This design was run with a modified .lib file in place of the original IHP SG13G2 PDK's. Gate delays, capacitances and power were changed (see the excerpt below), so these are not the results of the original IHP SG13G2. The PDK's .lef, .gds and wire RC files are unchanged.

**src/rtl/shared_reg_arbiter_if.sv**
```systemverilog
// rtl/shared_reg_arbiter_if.sv - request/grant bus between two command sources and the shared register
interface shared_reg_arbiter_if #(
  parameter int WIDTH = 4
);
  logic [1:0]       req;
  logic [1:0]       op0;
  logic [1:0]       op1;
  logic [WIDTH-1:0] wdata0;
  logic [WIDTH-1:0] wdata1;
  logic [1:0]       gnt;
  logic [1:0]       done;
  logic             busy;
  logic [WIDTH-1:0] Q;

  modport master (
    output req, op0, op1, wdata0, wdata1,
    input  gnt, done, busy, Q
  );

  modport slave (
    input  req, op0, op1, wdata0, wdata1,
    output gnt, done, busy, Q
  );
endinterface

```
**src/rtl/shared_reg_arbiter.sv**
```systemverilog
// rtl/shared_reg_arbiter.sv - round-robin write arbiter for one shared WIDTH-bit register
module shared_reg_arbiter #(
  parameter int WIDTH = 4
) (
  input  logic                 CLK,
  input  logic                 RST,
  shared_reg_arbiter_if.slave  bus
);

  typedef enum logic [2:0] {
    S_IDLE    = 3'd0,
    S_GRANT   = 3'd1,
    S_APPLY   = 3'd2,
    S_DONE    = 3'd3,
    S_RELEASE = 3'd4
  } state_e;

  localparam logic [1:0] OP_LOAD   = 2'b00;
  localparam logic [1:0] OP_CLEAR  = 2'b01;
  localparam logic [1:0] OP_PRESET = 2'b10;
  localparam logic [1:0] OP_INVERT = 2'b11;

  state_e           state_q, state_d;
  logic             winner_q, winner_d;
  logic             last_q, last_d;
  logic [1:0]       op_q, op_d;
  logic [WIDTH-1:0] data_q, data_d;
  logic [WIDTH-1:0] reg_q, reg_d;

  logic             pick;
  logic [WIDTH-1:0] op_result;
  logic [1:0]       winner_onehot;
  logic [1:0]       gnt_o;
  logic [1:0]       done_o;
  logic             busy_o;

  // On a tie the requester that was not served last wins.
  assign pick = (bus.req == 2'b10) || ((bus.req == 2'b11) && !last_q);

  assign winner_onehot = winner_q ? 2'b10 : 2'b01;

  always_comb begin
    op_result = reg_q;
    case (op_q)
      OP_LOAD:   op_result = data_q;
      OP_CLEAR:  op_result = '0;
      OP_PRESET: op_result = '1;
      OP_INVERT: op_result = ~reg_q;
      default:   op_result = reg_q;
    endcase
  end

  // The storage cells have no async pins, so reset clears everything here.
  always_ff @(posedge CLK) begin
    if (!RST) begin
      state_q  <= S_IDLE;
      winner_q <= 1'b0;
      last_q   <= 1'b1;
      op_q     <= OP_LOAD;
      data_q   <= '0;
      reg_q    <= '0;
    end else begin
      state_q  <= state_d;
      winner_q <= winner_d;
      last_q   <= last_d;
      op_q     <= op_d;
      data_q   <= data_d;
      reg_q    <= reg_d;
    end
  end

  always_comb begin
    state_d  = state_q;
    winner_d = winner_q;
    last_d   = last_q;
    op_d     = op_q;
    data_d   = data_q;
    reg_d    = reg_q;
    case (state_q)
      S_IDLE: begin
        if (bus.req != 2'b00) begin
          winner_d = pick;
          op_d     = pick ? bus.op1 : bus.op0;
          data_d   = pick ? bus.wdata1 : bus.wdata0;
          state_d  = S_GRANT;
        end
      end
      S_GRANT: begin
        state_d = S_APPLY;
      end
      S_APPLY: begin
        reg_d   = op_result;
        state_d = S_DONE;
      end
      S_DONE: begin
        last_d  = winner_q;
        state_d = bus.req[winner_q] ? S_RELEASE : S_IDLE;
      end
      S_RELEASE: begin
        if (!bus.req[winner_q]) begin
          state_d = S_IDLE;
        end
      end
      default: begin
        state_d = S_IDLE;
      end
    endcase
  end

  always_comb begin
    gnt_o  = 2'b00;
    done_o = 2'b00;
    busy_o = 1'b0;
    if (state_q != S_IDLE) begin
      gnt_o  = winner_onehot;
      busy_o = 1'b1;
    end
    if (state_q == S_DONE) begin
      done_o = winner_onehot;
    end
  end

  assign bus.gnt  = gnt_o;
  assign bus.done = done_o;
  assign bus.busy = busy_o;
  assign bus.Q    = reg_q;

endmodule

```
**src/flat_wrapper.sv**
```systemverilog
// flat-port wrapper written by rule: the top's interface ports become plain ports
module shared_reg_arbiter_flat 
#(
  parameter int WIDTH = 4
)
  (CLK, RST, bus_req, bus_op0, bus_op1, bus_wdata0, bus_wdata1, bus_gnt, bus_done, bus_busy, bus_Q);
  shared_reg_arbiter_if #(.WIDTH(WIDTH)) bus_i ();
  input  logic CLK;
  input  logic RST;
  input wire logic [$bits(bus_i.req)-1:0] bus_req;
  input wire logic [$bits(bus_i.op0)-1:0] bus_op0;
  input wire logic [$bits(bus_i.op1)-1:0] bus_op1;
  input wire logic [$bits(bus_i.wdata0)-1:0] bus_wdata0;
  input wire logic [$bits(bus_i.wdata1)-1:0] bus_wdata1;
  output wire logic [$bits(bus_i.gnt)-1:0] bus_gnt;
  output wire logic [$bits(bus_i.done)-1:0] bus_done;
  output wire logic [$bits(bus_i.busy)-1:0] bus_busy;
  output wire logic [$bits(bus_i.Q)-1:0] bus_Q;
  assign bus_i.req = bus_req;
  assign bus_i.op0 = bus_op0;
  assign bus_i.op1 = bus_op1;
  assign bus_i.wdata0 = bus_wdata0;
  assign bus_i.wdata1 = bus_wdata1;
  assign bus_gnt = bus_i.gnt;
  assign bus_done = bus_i.done;
  assign bus_busy = bus_i.busy;
  assign bus_Q = bus_i.Q;
  shared_reg_arbiter #(.WIDTH(WIDTH)) u_core (.CLK(CLK), .RST(RST), .bus(bus_i));
endmodule
```
**config.mk**
```make
export PLATFORM = ihp-sg13g2
export DESIGN_NAME = shared_reg_arbiter_flat
export DESIGN_NICKNAME = d
export VERILOG_FILES = /design/src/rtl/shared_reg_arbiter_if.sv /design/src/rtl/shared_reg_arbiter.sv /design/src/flat_wrapper.sv
export SDC_FILE = /design/constraint.sdc
export NUM_CORES = 1
export LEC_CHECK = 0
export BUFFER_PORTS_ARGS = -buffer_cell sg13g2_buf_2
export CAP_MARGIN = 40
export CORE_AREA = 18 18 81 84
export CTS_CLUSTER_DIAMETER = 150
export DETAILED_ROUTE_END_ITERATION = 7
export DIE_AREA = 0 0 99 102
export LIB_FILES = /design/modified/sg13g2_stdcell_typ_1p20V_25C.lib
export PLACE_DENSITY_LB_ADDON = 0.1
export SLEW_MARGIN = 20
export SYNTH_ARGS = -nofsm -noshare
export SYNTH_HDL_FRONTEND = slang
export SYNTH_SLANG_ARGS = --single-unit
```
**constraint.sdc**
```tcl
create_clock -name CLK -period 2.1 [get_ports CLK]
set_clock_uncertainty 0.2 [all_clocks]
set_input_delay 0.42 -clock CLK [delete_from_list [all_inputs] [get_ports CLK]]
set_output_delay 0.42 -clock CLK [all_outputs]
set_load 0.005 [all_outputs]
```
**ihp-sg13g2_excerpts/config.mk**
```make
# From ihp-sg13g2/config.mk (excerpt)
# A value set with ?= is a default, which the design's own settings replace.
export DONT_USE_CELLS += \
sg13g2_lgcp_1 \
sg13g2_sighold \
sg13g2_slgcp_1 \
sg13g2_dfrbp_2
export IO_PLACER_V ?= Metal2
export IO_PLACER_H ?= Metal3
export MIN_ROUTING_LAYER    ?= Metal2
export MAX_ROUTING_LAYER    ?= Metal5
```
**ihp-sg13g2_excerpts/tech.lef**
```lef
# From ihp-sg13g2/lef/sg13g2_tech.lef (excerpt)
LAYER Metal2
  TYPE ROUTING ;
  DIRECTION VERTICAL ;
  PITCH 0.48 ;
  WIDTH 0.20 ;
END Metal2
LAYER Metal3
  TYPE ROUTING ;
  DIRECTION HORIZONTAL ;
  PITCH 0.42 ;
  WIDTH 0.20 ;
END Metal3
LAYER Metal4
  TYPE ROUTING ;
  DIRECTION VERTICAL ;
  PITCH 0.48 ;
  WIDTH 0.20 ;
END Metal4
LAYER Metal5
  TYPE ROUTING ;
  DIRECTION HORIZONTAL ;
  PITCH 0.42 ;
  WIDTH 0.20 ;
END Metal5
# From ihp-sg13g2/lef/sg13g2_stdcell.lef (excerpt)
SITE CoreSite
  CLASS CORE ;
  SIZE 0.48 BY 3.78 ;
END CoreSite
```
**ihp-sg13g2_excerpts/setRC.tcl**
```tcl
# From ihp-sg13g2/setRC.tcl (excerpt)
# kohm/um and pF/um, for estimates until the routed wires are extracted.
set_layer_rc -layer Metal2 -resistance 2.53519E-03 -capacitance 1.69121E-04
set_layer_rc -layer Metal3 -resistance 1.54329E-03 -capacitance 1.82832E-04
set_layer_rc -layer Metal4 -resistance 6.31424E-04 -capacitance 1.66454E-04
set_layer_rc -layer Metal5 -resistance 6.84051E-04 -capacitance 8.57431E-05
set_wire_rc -signal -resistance 2.07259E-03 -capacitance 1.73072E-04
set_wire_rc -clock -resistance 2.48603E-03 -capacitance 1.44812E-04
```
**ihp-sg13g2_excerpts/modified/cells.lib**
```liberty
/* modified .lib: these are not the original PDK's values */
/* An excerpt, not the whole library; the values are the modified ones that the flow read. It holds,
   for a selection of cell families, the type with the most instances after synthesis (run 1). Some
   cells of the worst setup path after layout (run 1) are included. Some of that path's arcs have
   their delay table, with only the index points near the path's slews and loads. Further tables are
   examples, with their first few index points only. Everything else is left out. */
/* /design/modified/sg13g2_stdcell_typ_1p20V_25C.lib (modified) */
library (sg13g2_stdcell_typ_1p20V_25C) {
  delay_model : table_lookup;
  capacitive_load_unit (1,pf);
  leakage_power_unit : "1pW";
  time_unit : "1ns";
  voltage_unit : "1V";
  nom_voltage : 1.2;
  power_lut_template (POWER_7x7ds1) {
    variable_1 : input_transition_time;
    variable_2 : total_output_net_capacitance;
  }
  lu_table_template (TIMING_DELAY_7x7ds1) {
    variable_1 : input_net_transition;
    variable_2 : total_output_net_capacitance;
  }
  power_lut_template (passive_POWER_7x1ds1) {
    variable_1 : input_transition_time;
  }
  cell (sg13g2_a221oi_1) {
    area : 14.5152;
    cell_leakage_power : 78.928;
    pin (Y) {
      direction : "output";
      function : "!((A1*A2)+(B1*B2)+C1)";
      max_capacitance : 0.3;
      timing () {
        related_pin : "A1";
        timing_sense : negative_unate;
        timing_type : combinational;
        cell_rise (TIMING_DELAY_7x7ds1) {
          index_1 ("0.0186, 0.0966, 0.174");
          index_2 ("0.001, 0.0234, 0.039");
          values ( \
            "0.0811604, 0.233586, 0.33814", \
            "0.102704, 0.256728, 0.361542", \
            "0.117656, 0.274172, 0.379209" \
          );
        }
      }
      internal_power () {
        related_pin : "C1";
        rise_power (POWER_7x7ds1) {
          index_1 ("0.0186, 0.0966");
          index_2 ("0.001, 0.0234");
          values ( \
            "0.00588081, 0.00637388", \
            "0.00565471, 0.00599676" \
          );
        }
      }
    }
    pin (A1) {
      direction : "input";
      capacitance : 0.00252157;
    }
    pin (A2) {
      direction : "input";
      capacitance : 0.0025521;
    }
    pin (B1) {
      direction : "input";
      capacitance : 0.00248585;
    }
    pin (B2) {
      direction : "input";
      capacitance : 0.0025675;
    }
    pin (C1) {
      direction : "input";
      capacitance : 0.00242752;
    }
  }
  cell (sg13g2_and2_1) {
    area : 9.072;
    cell_leakage_power : 90.8226;
    pin (X) {
      direction : "output";
      function : "(A*B)";
      max_capacitance : 0.3;
      timing () {
        related_pin : "A";
        timing_sense : positive_unate;
        timing_type : combinational;
        cell_rise (TIMING_DELAY_7x7ds1) {
          index_1 ("0.0186, 0.0966, 0.174");
          index_2 ("0.001, 0.0234");
          values ( \
            "0.0596677, 0.121574", \
            "0.0886385, 0.151421", \
            "0.10765, 0.171176" \
          );
        }
      }
    }
    pin (A) {
      direction : "input";
      capacitance : 0.00213575;
    }
    pin (B) {
      direction : "input";
      capacitance : 0.00213034;
    }
  }
  cell (sg13g2_buf_16) {
    area : 45.36;
    cell_leakage_power : 1219.14;
    pin (X) {
      direction : "output";
      function : "A";
      max_capacitance : 4.8;
    }
    pin (A) {
      direction : "input";
      capacitance : 0.0156859;
    }
  }
  cell (sg13g2_buf_2) {
    area : 9.072;
    pin (X) {
      direction : "output";
      function : "A";
      max_capacitance : 0.6;
      timing () {
        related_pin : "A";
        timing_sense : positive_unate;
        timing_type : combinational;
        cell_fall (TIMING_DELAY_7x7ds1) {
          index_1 ("0.0186, 0.0966");
          index_2 ("0.001, 0.0468");
          values ( \
            "0.0604372, 0.121342", \
            "0.0963554, 0.158548" \
          );
        }
      }
    }
    pin (A) {
      direction : "input";
      capacitance : 0.00240972;
    }
  }
  cell (sg13g2_dfrbpq_1) {
    area : 48.9888;
    cell_leakage_power : 372.677;
    pin (Q) {
      direction : "output";
      function : "IQ";
      max_capacitance : 0.3;
      timing () {
        related_pin : "CLK";
        timing_sense : non_unate;
        timing_type : rising_edge;
        cell_fall (TIMING_DELAY_7x7ds1) {
          index_1 ("0.0186, 0.0966");
          index_2 ("0.0234, 0.039");
          values ( \
            "0.12338, 0.143801", \
            "0.145643, 0.166146" \
          );
        }
      }
    }
    pin (CLK) {
      direction : "input";
      capacitance : 0.00301895;
      internal_power () {
        rise_power (passive_POWER_7x1ds1) {
          index_1 ("0.0186, 0.0966, 0.174");
          values ( \
            "0.0128143, 0.0123662, 0.0123968" \
          );
        }
      }
    }
    pin (D) {
      direction : "input";
      capacitance : 0.00154739;
    }
    pin (RESET_B) {
      direction : "input";
      capacitance : 0.00554446;
    }
    ff (IQ,IQN) {
      clear : "RESET_B'";
      clocked_on : "CLK";
      next_state : "D";
    }
  }
  cell (sg13g2_inv_1) {
    area : 5.4432;
    cell_leakage_power : 37.1719;
    pin (Y) {
      direction : "output";
      function : "!(A)";
      max_capacitance : 0.3;
      timing () {
        related_pin : "A";
        timing_sense : negative_unate;
        timing_type : combinational;
        cell_rise (TIMING_DELAY_7x7ds1) {
          index_1 ("0.0186, 0.0966, 0.174");
          index_2 ("0.001, 0.0234");
          values ( \
            "0.0172743, 0.0713134", \
            "0.0334601, 0.106998", \
            "0.0415458, 0.135265" \
          );
        }
      }
    }
    pin (A) {
      direction : "input";
      capacitance : 0.00220794;
    }
  }
  cell (sg13g2_nand4_1) {
    area : 10.8864;
    cell_leakage_power : 54.0274;
    pin (Y) {
      direction : "output";
      function : "!(A*B*C*D)";
      max_capacitance : 0.3;
      timing () {
        related_pin : "A";
        timing_sense : negative_unate;
        timing_type : combinational;
        cell_rise (TIMING_DELAY_7x7ds1) {
          index_1 ("0.0186, 0.0966");
          index_2 ("0.001, 0.0234, 0.039");
          values ( \
            "0.0177154, 0.0589891, 0.0870928", \
            "0.0341414, 0.0870987, 0.116051" \
          );
        }
      }
    }
    pin (A) {
      direction : "input";
      capacitance : 0.00327297;
    }
    pin (B) {
      direction : "input";
      capacitance : 0.00343179;
    }
    pin (C) {
      direction : "input";
      capacitance : 0.00345314;
    }
    pin (D) {
      direction : "input";
      capacitance : 0.00341925;
    }
  }
  cell (sg13g2_nor2_1) {
    area : 7.2576;
    pin (Y) {
      direction : "output";
      function : "!(A+B)";
      max_capacitance : 0.3;
      timing () {
        related_pin : "B";
        timing_sense : negative_unate;
        timing_type : combinational;
        cell_fall (TIMING_DELAY_7x7ds1) {
          index_1 ("0.0186, 0.0966, 0.174");
          index_2 ("0.001, 0.0234");
          values ( \
            "0.0182091, 0.0612047", \
            "0.0358531, 0.0994182", \
            "0.0452712, 0.12795" \
          );
        }
      }
    }
    pin (A) {
      direction : "input";
      capacitance : 0.00328393;
    }
    pin (B) {
      direction : "input";
      capacitance : 0.00315258;
    }
  }
  cell (sg13g2_nor3_1) {
    area : 9.072;
    cell_leakage_power : 43.7387;
    pin (Y) {
      direction : "output";
      function : "!(A+B+C)";
      max_capacitance : 0.3;
    }
    pin (A) {
      direction : "input";
      capacitance : 0.00325186;
    }
    pin (B) {
      direction : "input";
      capacitance : 0.00326404;
    }
    pin (C) {
      direction : "input";
      capacitance : 0.00313066;
    }
  }
  cell (sg13g2_nor3_2) {
    area : 16.3296;
    pin (Y) {
      direction : "output";
      function : "!(A+B+C)";
      max_capacitance : 0.6;
      timing () {
        related_pin : "A";
        timing_sense : negative_unate;
        timing_type : combinational;
        cell_rise (TIMING_DELAY_7x7ds1) {
          index_1 ("0.0186, 0.0966");
          index_2 ("0.001, 0.0468");
          values ( \
            "0.0579509, 0.227846", \
            "0.078759, 0.250553" \
          );
        }
      }
    }
    pin (A) {
      direction : "input";
      capacitance : 0.00622047;
    }
    pin (B) {
      direction : "input";
      capacitance : 0.00621194;
    }
    pin (C) {
      direction : "input";
      capacitance : 0.0060176;
    }
  }
  cell (sg13g2_o21ai_1) {
    area : 9.072;
    cell_leakage_power : 106.378;
    pin (Y) {
      direction : "output";
      function : "!((A1+A2)*B1)";
      max_capacitance : 0.3;
      timing () {
        related_pin : "A1";
        timing_sense : negative_unate;
        timing_type : combinational;
        cell_rise (TIMING_DELAY_7x7ds1) {
          index_1 ("0.0186, 0.0966");
          index_2 ("0.001, 0.0234, 0.039");
          values ( \
            "0.0374312, 0.125231, 0.185351", \
            "0.053395, 0.143378, 0.203656" \
          );
        }
      }
      internal_power () {
        related_pin : "B1";
        rise_power (POWER_7x7ds1) {
          index_1 ("0.0186, 0.0966");
          index_2 ("0.001, 0.0234");
          values ( \
            "0.00189875, 0.00247455", \
            "0.0017268, 0.00220992" \
          );
        }
      }
    }
    pin (A1) {
      direction : "input";
      capacitance : 0.00330412;
    }
    pin (A2) {
      direction : "input";
      capacitance : 0.00327379;
    }
    pin (B1) {
      direction : "input";
      capacitance : 0.00314544;
    }
  }
  cell (sg13g2_or4_1) {
    area : 14.5152;
    cell_leakage_power : 68.26;
    pin (X) {
      direction : "output";
      function : "(A+B+C+D)";
      max_capacitance : 0.3;
      timing () {
        related_pin : "A";
        timing_sense : positive_unate;
        timing_type : combinational;
        cell_rise (TIMING_DELAY_7x7ds1) {
          index_1 ("0.0186, 0.0966, 0.174");
          index_2 ("0.001, 0.0234");
          values ( \
            "0.04053, 0.0823146", \
            "0.066378, 0.108071", \
            "0.0842394, 0.126673" \
          );
        }
      }
    }
    pin (A) {
      direction : "input";
      capacitance : 0.00225143;
    }
    pin (B) {
      direction : "input";
      capacitance : 0.00217252;
    }
    pin (C) {
      direction : "input";
      capacitance : 0.00214402;
    }
    pin (D) {
      direction : "input";
      capacitance : 0.00207259;
    }
  }
  cell (sg13g2_tiehi) {
    area : 7.2576;
    cell_leakage_power : 30.1944;
    pin (L_HI) {
      direction : "output";
      function : "1";
    }
  }
  cell (sg13g2_xnor2_1) {
    area : 14.5152;
    cell_leakage_power : 134.389;
    pin (Y) {
      direction : "output";
      function : "!(A^B)";
      max_capacitance : 0.3;
      timing () {
        related_pin : "A";
        timing_sense : non_unate;
        timing_type : combinational;
        cell_rise (TIMING_DELAY_7x7ds1) {
          index_1 ("0.0186, 0.0966, 0.174");
          index_2 ("0.001, 0.0234, 0.039");
          values ( \
            "0.0353575, 0.12117, 0.179626", \
            "0.0532596, 0.142079, 0.200771", \
            "0.0643807, 0.160139, 0.219338" \
          );
        }
      }
    }
    pin (A) {
      direction : "input";
      capacitance : 0.00584666;
    }
    pin (B) {
      direction : "input";
      capacitance : 0.00529184;
    }
  }
}
```
# results with the modified .lib
-- The excerpt's cells in the synthesized netlist (run 1)
- cells by type (library cell ; count ; area (um^2)):
    dfrbpq_1 ; 15 ; 734.8
    o21ai_1 ; 13 ; 117.9
    inv_1 ; 10 ; 54.4
    nand4_1 ; 9 ; 98.0
    a221oi_1 ; 7 ; 101.6
    or4_1 ; 4 ; 58.1
    and2_1 ; 4 ; 36.3
    nor3_1 ; 3 ; 27.2
    nor2_1 ; 2 ; 14.5
    buf_16 ; 1 ; 45.4
    nor3_2 ; 1 ; 16.3
    xnor2_1 ; 1 ; 14.5
    buf_2 ; 1 ; 9.1
    tiehi ; 1 ; 7.3
    other types (13) ; 24 ; 263.1
    total ; 96 ; 1598.5

-- Worst setup path after layout (run 1), arc by arc
With extracted wires. A load is pins plus wire; the timer also models wire resistance, so a delay can differ from the table's value at that load.
- path type: flip-flop to output port
- launch clock arrival: 0.1757 ns
- arcs (library cell ; arc ; edges ; wire delay to the input (ns) ; input transition (ns) ; load (pF) ; arc delay (ns) ; arrival at the output (ns)):
    dfrbpq_1 ; CLK to Q ; rise to fall ; 0.0000 ; 0.0480 ; 0.0386 ; 0.1511 ; 0.3268
    nor3_2 ; A to Y ; fall to rise ; 0.0010 ; 0.0729 ; 0.0255 ; 0.1637 ; 0.4915
    nor2_1 ; B to Y ; rise to fall ; 0.0003 ; 0.1577 ; 0.0034 ; 0.0516 ; 0.5435
    buf_2 ; A to X ; fall to fall ; 0.0000 ; 0.0351 ; 0.0075 ; 0.0767 ; 0.6202
- arrival: 0.6203 ns
- required time: 1.4800 ns
- path slack: 0.8597 ns

# results with the modified .lib
==> results of run 1 <==
critical path: stages, from the launching register on:
cell      delay, ns
dfrbpq_1       0.15
nor3_2         0.16
nor2_1         0.05
buf_2          0.08
final timing paths:
kind / slack [ns] / cells past startpoint / startpoint / endpoint
worst max-delay path: 0.86 / 3 / u_core.state_q[0]$_SDFFE_PN0P_ / bus_gnt[0]
worst min-delay path: 0.004 / 2 / u_core.data_q[1]$_SDFFE_PN0P_ / u_core.data_q[1]$_SDFFE_PN0P_
worst max register to register: 1.08 / 4 / u_core.state_q[0]$_SDFFE_PN0P_ / u_core.data_q[1]$_SDFFE_PN0P_
worst min register to register: 0.004 / 2 / u_core.data_q[1]$_SDFFE_PN0P_ / u_core.data_q[1]$_SDFFE_PN0P_
cells in the final DEF, fill, tap and decap left out, drive strengths merged, types with 2 or more instances in the layout:
master       synthesis  routed
and2                 4       4
nor3                 4       4
nor2b                2       2
or4                  4       4
dfrbpq              15      15
inv                 11      11
tiehi                1      15
nand3b               7       7
nand2                3       3
dlygate4sd3          0       3
buf                  5      36
o21ai               13      13
a21oi                2       2
nand2b               2       2
nor2                 3       3
a221oi               7       7
nand4                9       9
power by group through the flow:
| stage | clock network [mW] | registers, mW | logic [mW] |
|---|---|---|---|
| 2_1_floorplan | 0 | 0.509 | 0.116 |
| 3_3_place_gp | 0 | 0.512 | 0.137 |
| 3_5_place_dp | 0 | 0.512 | 0.138 |
| 4_1_cts | 0.169 | 0.506 | 0.152 |
| 5_1_grt | 0.183 | 0.508 | 0.168 |
| 6_report | 0.163 | 0.505 | 0.151 |
layer usage:
metal,up-vias,routed length [um]
Metal1,442,-
Metal2,334,1610
Metal3,4,1320
Metal4,0,9
Metal5,-,0
repair_timing:
| action | in CTS | in global routing |
|---|---|---|
| resized for setup | 0 | 0 |
| endpoints found under the hold margin | 3 | 0 |
| setup buffers | 0 | 0 |
| hold buffers | 3 | 0 |
cell type report:
cell class | instances | share of cell area, %
inverters | 11 | 3.31
repair buffers | 33 | 15.7
clock buffers | 6 | 3.04
multi-input cells | 64 | 35.1
tie cells | 15 | 5.52
flip-flops and latches | 15 | 37.3
state kept, by name, summed over array words and instances, names as in the netlist:
register and flops:
u_core.bus.Q 4, u_core.data_q 4, u_core.state_q 3, u_core.op_q 2, u_core.last_q 1, u_core.winner_q 1
synthesized netlist by cell type (all sizes together):
cell	instances
nor2	3
and2	4
dfrbpq	15
nand3b	7
or4	4
nor2b	2
and3	1
tiehi	1
buf	5
nor3	4
nand2	3
nand2b	2
inv	11
a221oi	7
nand3	1
o21ai	13
nand4	9
xnor2	1
or2	1
a21oi	2
kinds of logic (layout without fill, tap and decap cells):
logic type / count (synthesis) / count (layout) / share of synthesized area (%)
other cells: 1 / 15 / 0.454
buf+inv: 16 / 50 / 10.3
xor+xnor: 1 / 1 / 0.908
simple gates: 41 / 41 / 27.5
compound gates: 22 / 22 / 14.9
flops: 15 / 15 / 46.0
metrics by stage:
stage | power [mW] | util [%] | std cells
final | 0.820 | 49.1 | 144
after global routing | 0.859 | 49.1 | 144
after CTS | 0.826 | 49.1 | 144
after detailed placement | 0.650 | 46.4 | 135
after global placement | 0.649 | 46.4 | 135
after floorplan | 0.625 | - | 110
==> out/qor.csv, run 1 <==
metric,value,unit
status,"finished, final reports clean",
Initial Util,39.9,%
TNS Setup,0,ns
area grow syn2layout,23.3,%
vias in the first global route,851,
sequential standard cell area,735,sq um
worst hold margin,0.00379,ns
standard-cell rows,17,
internal power,679,uW
Via density,5.42,
final setup fails,0,
DRT Wirelength,2.94,mm
synth warn,1,
DPL Wire Length,2.33,mm
number of tap instances,0,
CTS Buf Count,5,
"top cells by area, synth","dfrbpq_1 (46%), o21ai_1 (7.4%), a221oi_1 (6.4%)",
Synth cell types,27,
VDD IR max,2460,uV
Crit path arrival time,0.62,ns
port bufs,24,
clock tree buffer depth,2,
Core ar.,0.00401,sq mm
switch share,17.2,%
Antenna Nets Post-Route,0,
Setup crit start kind,flop,
Reg power frac,61.6,%
drt first pass iters,4,
Slew Limit Fails,0,
leakage,73.0,nW
slew of the pin with the lowest slew margin,0.158,ns
syn avg cell area,16.7,sq um
global-route wire length before repair,5.03,mm
P per Cell Area,416,mW/mm^2
clock latency on the worst-skew pair,0.18,ns
Post-Syn Instances,96,
Fillers,272,
top cell type's share of synthesized area,46.0,%
Max Fclk,0.806,GHz
GRT Max-Usage Layer,Metal2,
WS Path Type,flop to output port,
vias,780,
Critical Path End Type,output port,
# IOs,25,
Yosys top cell by area,dfrbpq_1,
CTS tree,done,
CTS H-Tree Depth,2,
ant diodes,0,
Iteration-0 DRC Markers,38,
"Seq/Total Area, Yosys",46.0,%
Metal2 Use GR,11.2,%
share of layout cells above drive strength 1,22.9,%
DP Area,0.00186,sq mm
pins over their fanout limit,0,
max_cap viols,0,
DP Worst Slack,0.987,ns
relative slew slack,93.7,%
final count of hold timing violations,0,
die height,102,um
unrepaired setup endpoints after global routing,false,
initial antenna violation count,0,
Metal3 Usage GRT,7.54,%
Avg WL per Cell,20.4,um
area of the die,0.0101,sq mm
final worst path period share,59.1,%
worst-path maximum fanout,7,
worst endpoint required time,1.48,ns
Clock Sinks,15,
post-route cell area,0.00197,sq mm
Hold Path Class,flop to flop,
"CTS clk-pin slew, worst paths",0.05,ns
Total GRT Usage,4.61,%
Mapped Area,0.00160,sq mm
register bit total from synthesis,15,
sw power,141,uW
Final nets,161,
Multi-input gate area,691,sq um
Clk network pwr share,19.9,%
min cycle time layout,1.24,ns
largest net degree at the start of global routing,9,
DIE WIDTH,99,um
root buf cell,buf_2,
GRT Metal4 Usage,0,%
DR DRC count,0,
final setup margin,0.860,ns
Final Wtd Congestion,0.507,
total gr overflow,0,
Gate power share,18.4,%
No activity file was read; power rests on OpenSTA's default activity.
==> inputs of run 2 (changes only) <==
==> constraint.sdc (replaced) <==
create_clock -name CLK -period 1.2 [get_ports CLK]
set_clock_uncertainty 0.2 [all_clocks]
set_input_delay 0.24 -clock CLK [delete_from_list [all_inputs] [get_ports CLK]]
set_output_delay 0.24 -clock CLK [all_outputs]
set_load 0.005 [all_outputs]
# results with the modified .lib
==> run 2 against run 1 <==
  * The flow now finishes with violations (hold timing)
  * Combinational power up 79%
  * Sequential share of layout area down 0.61 points
  * Worst setup slack worse by 0.73 ns
  * Largest power group unchanged
  * Power up 76%
  * Clock power rose by 79%
  * Die area unchanged
  * Critical path type unchanged
  * Critical path depth unchanged
  * Highest routed layer unchanged
  * First-iteration DRC count is 26% lower
==> out/qor.csv, run 2 (synthesis results as in run 1) <==
metric,value,unit
min cycle time layout,1.07,ns
Clock Sinks,15,
switch share,17.5,%
end of the worst hold path,u_core.data_q[0]$_SDFFE_PN0P_,
Via density,5.36,
Final Non-Filler Cells,146,
slew of the pin with the lowest slew margin,0.168,ns
standard-cell rows,17,
Final Wtd Congestion,0.510,
initial antenna violation count,0,
DR DRC count,0,
Avg WL per Cell,20.6,um
share of layout cells above drive strength 1,22.6,%
die height,102,um
Hold Path Class,flop to flop,
vias,783,
Resized cells post-CTS,0,
port bufs,24,
unrepaired setup endpoints after global routing,false,
worst endpoint required time,0.76,ns
Top Metal Used,Metal4,
TNS Setup,0,ns
Slew Limit Fails,0,
final count of hold timing violations,1,
Antenna Nets Post-Route,0,
Max Fclk,0.933,GHz
worst-path maximum fanout,4,
internal power,1.19,mW
Fillers,254,
CTS Buf Count,5,
number of tap instances,0,
VDD IR max,8250,uV
CP cell instances,"nor2b_1, and3_1, buf_2",
Critical Path End Type,output port,
"CTS clk-pin slew, worst paths",0.06,ns
root buf cell,buf_2,
status,"complete, but fails checks",
Core ar.,0.00401,sq mm
ant diodes,0,
total gr overflow,0,
Final nets,163,
drt first pass iters,4,
leakage,74.1,nW
clock tree buffer depth,2,
CTS H-Tree Depth,2,
Clk network pwr share,20.1,%
area of the die,0.0101,sq mm
Setup crit start kind,flop,
sw power,252,uW
wire length on Metal4,36,um
hold path cells,2,
vias in the first global route,843,
CTS tree,done,
clock latency on the worst-skew pair,0.19,ns
Reg power frac,61.2,%
final worst path period share,89.3,%
relative slew slack,93.3,%
peak per-stage delay on the critical path,0.14,ns
Worst Reg-to-Reg Cells,6,
worst hold margin,-0.00327,ns
wire length on Metal3,1.42,mm
max_cap viols,0,
"commonest non-fill, non-tap cell in the layout",buf_2,
failing checks,hold timing,
DRT Wirelength,3.00,mm
R2R Setup Slk,0.23,ns
DPL Wire Length,2.41,mm
startpoint of the worst register-to-register path,u_core.state_q[1]$_SDFFE_PN0P_,
Placed Cells incl. Taps,135,
P per Cell Area,721,mW/mm^2
R2R Path End,u_core.bus.Q[2]$_SDFFE_PN0P_,
HP Start,u_core.data_q[0]$_SDFFE_PN0P_,
pins over their fanout limit,0,
WS Path Type,flop to output port,
wl on Metal2,1.55,mm
DIE WIDTH,99,um
Total GRT Usage,4.84,%
Multi-input gate area,691,sq um
largest net degree at the start of global routing,9,
crit path max-delay cell type,dfrbpq_1,
Initial Util,39.9,%
Iteration-0 DRC Markers,28,
most frequent cells in the layout,"buf_2 (29), dfrbpq_1 (15), tiehi (15)",
sequential standard cell area,735,sq um
# IOs,25,
global-route wire length before repair,5.23,mm
Gate power share,18.7,%
Crit path arrival time,0.63,ns
final setup fails,0,
area grow syn2layout,25.3,%
-- run 2: power groups by stage --
stage	logic [mW]	clock network [mW]	registers, mW
2_1_floorplan	0.203	0	0.890
3_3_place_gp	0.240	0	0.896
3_5_place_dp	0.244	0	0.897
4_1_cts	0.267	0.302	0.884
5_1_grt	0.300	0.323	0.889
6_report	0.270	0.291	0.884
-- run 2: metal layers --
metal,track usage [%],vias to the layer above
Metal2,11.7,328
Metal4,0,0
Metal5,0,-
Metal3,8.03,7
Metal1,-,448
-- run 2: worst max path at each step --
stage                                        start                            to  slack [ns]  cells after the start
finish              u_core.state_q[1]$_SDFFE_PN0P_                   bus_done[1]        0.13                      3
global route        u_core.state_q[0]$_SDFFE_PN0P_                    bus_gnt[0]        0.06                      3
CTS                 u_core.state_q[0]$_SDFFE_PN0P_                    bus_gnt[0]        0.11                      3
detailed placement  u_core.state_q[1]$_SDFFE_PN0P_  u_core.bus.Q[1]$_SDFFE_PN0P_        0.25                      6
global placement    u_core.state_q[1]$_SDFFE_PN0P_  u_core.bus.Q[3]$_SDFFE_PN0P_        0.24                      6
floorplan           u_core.state_q[1]$_SDFFE_PN0P_                    bus_gnt[0]        0.35                      4
-- run 2: what timing repair did --
item | 4_1_cts | 5_1_grt
setup buffers | 0 | 0
endpoints found under the hold margin | 3 | 3
hold buffers | 3 | 2
endpoints found under the setup margin | 0 | 0
-- run 2: layout make-up --
cell class                      instances  share of cell area (%)
Sequential cell                        15                    36.7
Multi-Input combinational cell         64                    34.5
Timing Repair Buffer                   35                    17.1
Tie cell                               15                    5.43
Inverter                               11                    3.26
Clock buffer                            6                    2.99
-- run 2: through the flow --
step / hold WS, ns / area (sq um) / worst slack (ns) / utilization (%) / total power [mW]
3_5_place_dp: -0.0115 / 1860 / 0.253 / 46.4 / 1.14
4_1_cts: 0.00125 / 1970 / 0.109 / 49.1 / 1.45
2_1_floorplan: -0.0255 / 1700 / 0.352 / - / 1.09
5_1_grt: 0.0140 / 2000 / 0.0581 / 50.0 / 1.51
6_report: -0.00327 / 2000 / 0.128 / 50.0 / 1.44
3_3_place_gp: -0.0147 / 1860 / 0.245 / 46.4 / 1.14
-- run 2: critical path: cells and delay by family, from the launching register on --
kind	cells	cell delay, ns
AND/OR/NAND/NOR	2	0.23
flip-flops	1	0.14
buffers and inverters	1	0.08
